`config.mk`:
```
export PLATFORM = ihp-sg13g2
export DESIGN_NAME = fods_cic_demod
export DESIGN_NICKNAME = d
export VERILOG_FILES = /design/src/rtl/fods_pkg.sv /design/src/rtl/fods_cic_comb_stage.sv /design/src/rtl/fods_cic_demod.sv
export SDC_FILE = /design/constraint.sdc
export NUM_CORES = 1
export LEC_CHECK = 0
export BUFFER_PORTS_ARGS = -buffer_cell sg13g2_buf_2
export CAP_MARGIN = 20
export CORE_MARGIN = 24
export CORE_UTILIZATION = 64
export DETAILED_ROUTE_END_ITERATION = 12
export PLACE_DENSITY_LB_ADDON = 0.1
export SETUP_SLACK_MARGIN = 0.02
export SLEW_MARGIN = 20
export SYNTH_ARGS = -nofsm -noshare
export SYNTH_HDL_FRONTEND = slang
export SYNTH_SLANG_ARGS = --single-unit
export TNS_END_PERCENT = 5
```
`constraint.sdc`:
```
create_clock -name demod_clk -period 4.95 [get_ports demod_clk]
set_input_delay 1.2375 -clock demod_clk [delete_from_list [all_inputs] [get_ports demod_clk]]
set_output_delay 1.2375 -clock demod_clk [all_outputs]
set_load 0.01 [all_outputs]
```
`src/rtl/fods_pkg.sv`:
```
// Shared constants and width helpers for the first-order sigma-delta link.
package fods_pkg;

  // Number of integrator / comb sections in the CIC decimator.
  localparam int unsigned FODS_CIC_ORDER = 3;

  // Decimated results dropped after reset while the CIC fills.
  localparam int unsigned FODS_SETTLE_DISCARD = 2;

  // Internal CIC width: enough for a full-scale sinc3 gain of 2^(3*D) plus one bit.
  function automatic int unsigned fods_cw(input int unsigned decim_log2);
    return FODS_CIC_ORDER * decim_log2 + 1;
  endfunction

  // Right shift that maps the CIC gain onto a DATA_W-bit unsigned sample.
  function automatic int unsigned fods_shift(input int unsigned decim_log2,
                                             input int unsigned data_w);
    return FODS_CIC_ORDER * decim_log2 - data_w;
  endfunction

endpackage

```
`src/rtl/fods_cic_comb_stage.sv`:
```
// One CIC comb section: registered first difference at the decimated rate.
module fods_cic_comb_stage #(
  parameter int unsigned CW = 19
) (
  input  logic          i_clk,
  input  logic          i_rst,
  input  logic          i_en,
  input  logic [CW-1:0] i_data,
  output logic [CW-1:0] o_data,
  output logic          o_valid
);

  logic [CW-1:0] r_prev;
  logic [CW-1:0] r_diff;
  logic          r_valid;

  // Difference against the previous decimated input; modulo-2^CW wrap is intended.
  always_ff @(posedge i_clk) begin
    if (i_rst) begin
      r_prev  <= '0;
      r_diff  <= '0;
      r_valid <= 1'b0;
    end else begin
      r_valid <= i_en;
      if (i_en) begin
        r_diff <= i_data - r_prev;
        r_prev <= i_data;
      end
    end
  end

  assign o_data  = r_diff;
  assign o_valid = r_valid;

endmodule

```
`src/rtl/fods_cic_demod.sv`:
```
// Sigma-delta receive path: sinc3 CIC decimator, scaling/saturation and a
// one-entry valid/ready output register with overrun indication.
module fods_cic_demod
  import fods_pkg::*;
#(
  parameter int unsigned DATA_W     = 16,
  parameter int unsigned DECIM_LOG2 = 6
) (
  input  logic              demod_clk,
  input  logic              demod_rst,
  input  logic              demod_din,
  input  logic              demod_din_en,
  output logic [DATA_W-1:0] demod_dout,
  output logic              demod_valid,
  input  logic              demod_ready,
  output logic              demod_overrun
);

  localparam int unsigned CW    = fods_cw(DECIM_LOG2);
  localparam int unsigned SHIFT = fods_shift(DECIM_LOG2, DATA_W);
  localparam logic [1:0]  SETTLE_N = 2'(FODS_SETTLE_DISCARD);

  // Integrator chain.
  logic [CW-1:0] r_i1, r_i2, r_i3;
  logic [CW-1:0] w_i1_nx, w_i2_nx, w_i3_nx;

  // Decimation.
  logic [DECIM_LOG2-1:0] r_cnt;
  logic                  r_tick;

  // Comb pipeline.
  logic [CW-1:0] w_c1, w_c2, w_c3;
  logic          w_v1, w_v2, w_v3;

  // Scaling and output.
  logic [CW-1:0]     w_scaled;
  logic              w_sat;
  logic [DATA_W-1:0] w_sample;
  logic              w_present;
  logic [1:0]        r_settle;
  logic [DATA_W-1:0] r_dout, w_dout_nx;
  logic              r_valid, w_valid_nx;
  logic              r_overrun, w_overrun_nx;

  // Chained same-edge integrator update so I3 reflects the bit consumed this cycle.
  always_comb begin
    w_i1_nx = r_i1 + {{(CW-1){1'b0}}, demod_din};
    w_i2_nx = r_i2 + w_i1_nx;
    w_i3_nx = r_i3 + w_i2_nx;
  end

  // Integrators advance only on qualified input bits.
  always_ff @(posedge demod_clk) begin
    if (demod_rst) begin
      r_i1 <= '0;
      r_i2 <= '0;
      r_i3 <= '0;
    end else if (demod_din_en) begin
      r_i1 <= w_i1_nx;
      r_i2 <= w_i2_nx;
      r_i3 <= w_i3_nx;
    end
  end

  // Decimation counter; tick is registered on the edge that consumes the last bit of a period.
  always_ff @(posedge demod_clk) begin
    if (demod_rst) begin
      r_cnt  <= '0;
      r_tick <= 1'b0;
    end else begin
      r_tick <= demod_din_en & (&r_cnt);
      if (demod_din_en) begin
        r_cnt <= r_cnt + 1'b1;
      end
    end
  end

  fods_cic_comb_stage #(
    .CW (CW)
  ) u_comb1 (
    .i_clk   (demod_clk),
    .i_rst   (demod_rst),
    .i_en    (r_tick),
    .i_data  (r_i3),
    .o_data  (w_c1),
    .o_valid (w_v1)
  );

  fods_cic_comb_stage #(
    .CW (CW)
  ) u_comb2 (
    .i_clk   (demod_clk),
    .i_rst   (demod_rst),
    .i_en    (w_v1),
    .i_data  (w_c1),
    .o_data  (w_c2),
    .o_valid (w_v2)
  );

  fods_cic_comb_stage #(
    .CW (CW)
  ) u_comb3 (
    .i_clk   (demod_clk),
    .i_rst   (demod_rst),
    .i_en    (w_v2),
    .i_data  (w_c2),
    .o_data  (w_c3),
    .o_valid (w_v3)
  );

  // Scale CIC gain down to DATA_W bits; only an all-ones input can reach 2^DATA_W.
  always_comb begin
    w_scaled = w_c3 >> SHIFT;
    w_sat    = |w_scaled[CW-1:DATA_W];
    w_sample = w_sat ? {DATA_W{1'b1}} : w_scaled[DATA_W-1:0];
  end

  assign w_present = w_v3 & (r_settle == SETTLE_N);

  // Count discarded results until the CIC history is fully populated.
  always_ff @(posedge demod_clk) begin
    if (demod_rst) begin
      r_settle <= '0;
    end else if (w_v3 && (r_settle != SETTLE_N)) begin
      r_settle <= r_settle + 1'b1;
    end
  end

  // Output register next state: a new sample always wins; overwriting an unaccepted one flags overrun.
  always_comb begin
    w_dout_nx    = r_dout;
    w_valid_nx   = r_valid;
    w_overrun_nx = 1'b0;
    if (w_present) begin
      w_dout_nx    = w_sample;
      w_valid_nx   = 1'b1;
      w_overrun_nx = r_valid & ~demod_ready;
    end else if (r_valid && demod_ready) begin
      w_valid_nx = 1'b0;
    end
  end

  // Output register state.
  always_ff @(posedge demod_clk) begin
    if (demod_rst) begin
      r_dout    <= '0;
      r_valid   <= 1'b0;
      r_overrun <= 1'b0;
    end else begin
      r_dout    <= w_dout_nx;
      r_valid   <= w_valid_nx;
      r_overrun <= w_overrun_nx;
    end
  end

  assign demod_dout    = r_dout;
  assign demod_valid   = r_valid;
  assign demod_overrun = r_overrun;

endmodule

```
; After elaboration in Yosys (flattened, before gate mapping)
; Index checks and enable logic that the tools add are counted.
[word_totals]
reg_bits = 201
in_bits = 5
[op_classes]
addsub = 8
n_eq_ne = 2
muxes = 3
bitwise_logic = 5
n_reduce_logical = 5
[ops]
columns = operator, count
row1 = $sub A19 B19 Y19, 3
row2 = $add A19 B19 Y19, 2
row3 = $add A19 B1 Y19, 1
row4 = $mux W16, 1
row5 = $add A6 B1 Y6 const B, 1
row6 = $reduce_and A6 Y1, 1
row7 = $and A1 B1 Y1, 3
row8 = $add A2 B1 Y2 const B, 1
row9 = $eq A2 B2 Y1 const B, 1
row10 = $logic_and A1 B1 Y1, 2
row11 = $mux W1, 2
row12 = $ne A2 B2 Y1 const B, 1
row13 = $not A1 Y1, 2
row14 = $reduce_bool A2 Y1, 1
row15 = $reduce_or A2 Y1, 1

; Longest topological paths before layout
[logic_depth]
depth_word = 4
ltp_mapped = 25
mapped_depth_nobuf = 19

; By module
; From an unflattened synthesis, not the netlist that was laid out.
[unflattened]
cells_unflattened = 1672
area_unflattened_um2 = 23721.2
[by_module_without_submodules]
columns = mod, instances, cells_per_inst, area_each_um2
row1 = fods_cic_comb_stage, 3, 304, 4345.5
row2 = fods_cic_demod, 1, 760, 10684.8

; Worst setup path before layout
; OpenSTA, ideal clock, no wires.
[synth_timing]
path_kind = input-to-reg
startpoint = input demod_din
endpoint = register r_i3[18]
setup_time_ns = 0.122
arrival_ns = 4.019
t_required_ns = 4.828
slack_ns = 0.809
stages = 24
path_cell_list = buf_16 > o21ai_1 > buf_4 > a221oi_1 > nor4_2 > xnor2_1 > a221oi_1 > nor3_1 > o21ai_1 > o21ai_1 > buf_4 > a221oi_1 > o21ai_1 > buf_4 > a22oi_1 > nor4_2 > a221oi_1 > o21ai_1 > buf_4 > a221oi_1 > nor4_2 > or3_2 > a21oi_2 > mux2_1
[synth_between]
elab_chain_cells = 3
[synth_rtl]
columns = item, line
row1 = from (decl), fods_cic_demod.sv:11  ; input logic demod_din,
row2 = $add A19 B1 Y19, fods_cic_demod.sv:47  ; w_i1_nx = r_i1 + {{(CW-1){1'b0}}, demod_din};
row3 = $add A19 B19 Y19, fods_cic_demod.sv:48  ; w_i2_nx = r_i2 + w_i1_nx;
row4 = $add A19 B19 Y19, fods_cic_demod.sv:49  ; w_i3_nx = r_i3 + w_i2_nx;
row5 = to (signal assigned), fods_cic_demod.sv:61  ; r_i3 <= w_i3_nx;
row6 = to (decl), fods_cic_demod.sv:24  ; logic [CW-1:0] r_i1, r_i2, r_i3;
; Every way passes these cells.
; A chain may end at the register's enable or synchronous reset.

; Worst setup path after layout
; Ends and elaborated chain as after synthesis.

==> results by group <==
Global routing
  • Vias in the first global route: 11210
  • Largest net degree at the start of global routing: 17
  • First-pass GRT wire length: 65040 microns
  • GRT Overall Usage: 8.439%
  • GRT overflow: 0
  • Initial antenna violation count: 0

Synthesis
  • Synth unique cells: 40
  • Synth Register Bits: 199
  • Cell taking the most area after synthesis: dfrbpq_1
  • Mapped Area: 25080 sq um
  • Synth top area share: 38.88%
  • Largest cells by area after synthesis: dfrbpq_1, xnor2_1, nor2_1, a21oi_1, nand2_1
  • Synth Flop Type: dfrbpq_1
  • Most common cell in the netlist: nor2_1
  • Synth warnings: 1
  • Mapped Cells: 1795
  • Sequential area share after synthesis: 38.88%
  • Avg Synthesized Cell Area: 13.97 sq um
  • Synth cell count leaders: nor2_1, dfrbpq_1, nand2_1

STA
  • Final Max Slew Viols: 0
  • RSZ-0062 raised after global routing: no
  • Crit path time final: 4.402 ns
  • Clock skew: 0.007703 ns
  • Max Clk Rate: 227.2 MHz
  • Max_slew headroom: 81.65%
  • Least-Margin Pin Slew: 0.4602 ns
  • Setup Viol. Count Final: 0
  • Post-route clock period utilization: 88.93%
  • Max-fanout violation count: 1
  • Sum Neg Setup Slack: 0 ns
  • Final hold vios: 0

Clock tree
  • CTS tree: built
  • Clk slew on worst S/H paths: 0.03 ns
  • Post-CTS sizing: 0
  • CTS Buffer Depth: 3
  • Hold-fix buffers at CTS: 0
  • Root buffer cell: buf_8
  • Clk sinks: 199
  • H-Tree Depth: 5
  • Total CTS buffers: 49
  • Worst skew pair latency: 0.37 ns
  • Post-CTS Setup Inserts: 0

Placement
  • Placer Congestion: 0.4722
  • Hpwl dp: 29560 microns
  • Port bufs: 22

Finish
  • Post-layout util: 70.81%
  • NumNets Final: 1975
  • Share of cells above drive strength 1: 5.013%
  • Area growth syn-to-layout: 7.663%
  • Layout fillers: 1886
  • ANT cells: 0
  • Footprint of the multi-input gates: 12830 sq um
  • Sequential cell area: 9749 sq um

Pwr
  • Sequential power share: 58.3%
  • Leak: 813.2 nW
  • Internal power: 3.192 mW
  • Gate power share: 3.0%
  • Switching power: 585.5 uW
  • Power share of the clock group: 38.7%
  • Maximum VDD drop: 2.740 mV
  • Pwr/cell area: 140.0 nW/um^2
  • Sw Share: 15.50%

Die
  • Core ar.: 38120 sq um
  • Starting Density: 65.77%
  • DIE AREA: 60490 sq um
  • Site row count: 51
  • Tapcell count: 0
  • I/O pins: 23
  • Chip Width: 245.9 microns
  • Die Y: 245.9 microns

Routing
  • DR DRC count: 0
  • 1st-iter DRT viols: 541
  • TritonRoute pass-1 iters: 5
  • Via count: 11290
  • Detailed Route WL: 38490 microns
  • Drt wl/cell: 19.49 microns
  • DR vias/cell: 5.714
  • Final ANT Viol Nets: 0

Setup path
  • Worst reg2reg endpoint: r_i3[18]
  • Reg2reg start: r_i1[0]
  • CP Max Fanout: 7
  • Crit Path Category: primary input to flip-flop
  • Crit. Startpoint: demod_din
  • CP startpoint kind: primary input
  • Worst setup path end: r_i3[18]
  • R2R depth: 20
  • Arr. time, crit path: 4.66 ns
  • Req. time, crit path: 5.20 ns
  • Crit end category: flip-flop
  • Reg2Reg Setup Slack: 1.17 ns

Job
  • Max Cap Viol: 0

Worst hold path
  • HP Class: flip-flop to flip-flop

Outcome
  • Failing checks: max-fanout violations
  • Status: finished, violations left
-- cell type report --
class	instances	share of cell area [%]
clock inverters	7	0.1411
repair buffers	130	3.643
multi-input cells	1314	47.52
clock buffers	49	5.572
flip-flops and latches	199	36.11
inverters	77	1.660
tie cells	199	5.350
-- power by group through the flow --
stage / combinational (mW) / sequential, mW / clock [mW]
floorplan: 0.113 / 2.22 / 0
global route: 0.128 / 2.20 / 1.56
finish: 0.112 / 2.20 / 1.46
CTS: 0.109 / 2.20 / 1.48
detailed placement: 0.109 / 2.22 / 0
global placement: 0.107 / 2.22 / 0
-- cell families after synthesis --
| group | Yosys count | share of synthesized area, % |
|---|---|---|
| AOI/OAI and AO/OA | 321 | 12.60 |
| DFF | 199 | 38.88 |
| and+or+nand+nor | 789 | 26.67 |
| other | 1 | 0.02894 |
| muxes | 6 | 0.4342 |
| buffers and inverters | 281 | 9.928 |
| xor gates and xnor gates | 198 | 11.46 |
-- worst max-delay path, stage by stage --
cell and delay [ns]:
buf_2 0.09, buf_1 0.16, nand2_2 0.11, a21o_1 0.15, a21o_1 0.13, a221oi_1 0.23, xnor2_1 0.18, nor3_1 0.12
o21ai_1 0.12, o21ai_1 0.22, a221oi_1 0.13, o21ai_1 0.27, a22oi_1 0.16, nor4_2 0.25, a221oi_1 0.16, o21ai_1 0.24
a221oi_1 0.17, nor4_2 0.19, o21ai_1 0.11, a21oi_2 0.07, mux2_1 0.15
-- cell usage in the layout, fill, tap and decap left out, types with 14 or more instances in the layout --
cell type	count
buf_1	108
a221oi_1	26
nor2_1	234
buf_8	33
nor2b_1	56
tiehi	199
a21o_1	17
buf_2	22
dfrbpq_1	199
a22oi_1	18
o21ai_1	96
xnor2_1	150
nand4_1	22
and2_1	24
nand2b_1	55
nand3b_1	15
or2_1	14
nor3_1	87
nand2_1	190
xor2_1	48
nand3_1	45
a21oi_1	162
buf_16	16
inv_1	72
-- through the flow --
| step | power, mW | area, sq um | instances | setup WS [ns] | hold slack [ns] |
|---|---|---|---|---|---|
| 2_1_floorplan | 2.329 | 26510 | 1993 | 0.8091 | 0.2700 |
| 3_3_place_gp | 2.331 | 25450 | 1919 | 0.3760 | 0.2739 |
| 3_5_place_dp | 2.333 | 25450 | 1919 | 0.2064 | 0.2934 |
| 4_1_cts | 3.797 | 27000 | 1975 | 0.6091 | 0.2964 |
| 5_1_grt | 3.888 | 27000 | 1975 | 0.2198 | 0.3197 |
| 6_report | 3.778 | 27000 | 1975 | 0.5481 | 0.2969 |
-- worst min path at each step --
stage	from	to	slack (ns)	cells after the start
floorplan	r_cnt[5]	r_tick	0.27	2
global placement	demod_valid	demod_overrun	0.27	2
detailed placement	r_cnt[5]	r_tick	0.29	2
CTS	demod_valid	demod_overrun	0.30	2
global route	demod_valid	demod_overrun	0.32	2
finish	r_cnt[5]	r_tick	0.30	2
-- metal layers --
layer	share of wire, %	wire, microns	GRT usage [%]
Metal2	59	22670	22.93
Metal5	0.0078	3	0
Metal3	39	14850	11.89
Metal4	2.5	965	0.1344
-- flip-flops by register name (all words and copies together) (netlist names) --
name / flops
u_comb3.o_valid: 1
r_settle: 2
r_i2: 19
r_i3: 19
demod_overrun: 1
r_i1: 19
demod_valid: 1
r_tick: 1
u_comb3.o_data: 17
u_comb1.r_prev: 19
r_cnt: 6
u_comb3.r_prev: 19
u_comb2.r_prev: 19
u_comb2.o_data: 19
u_comb2.o_valid: 1
demod_dout: 16
u_comb1.o_valid: 1
u_comb1.o_data: 19
(Power assumes the default switching activity.)
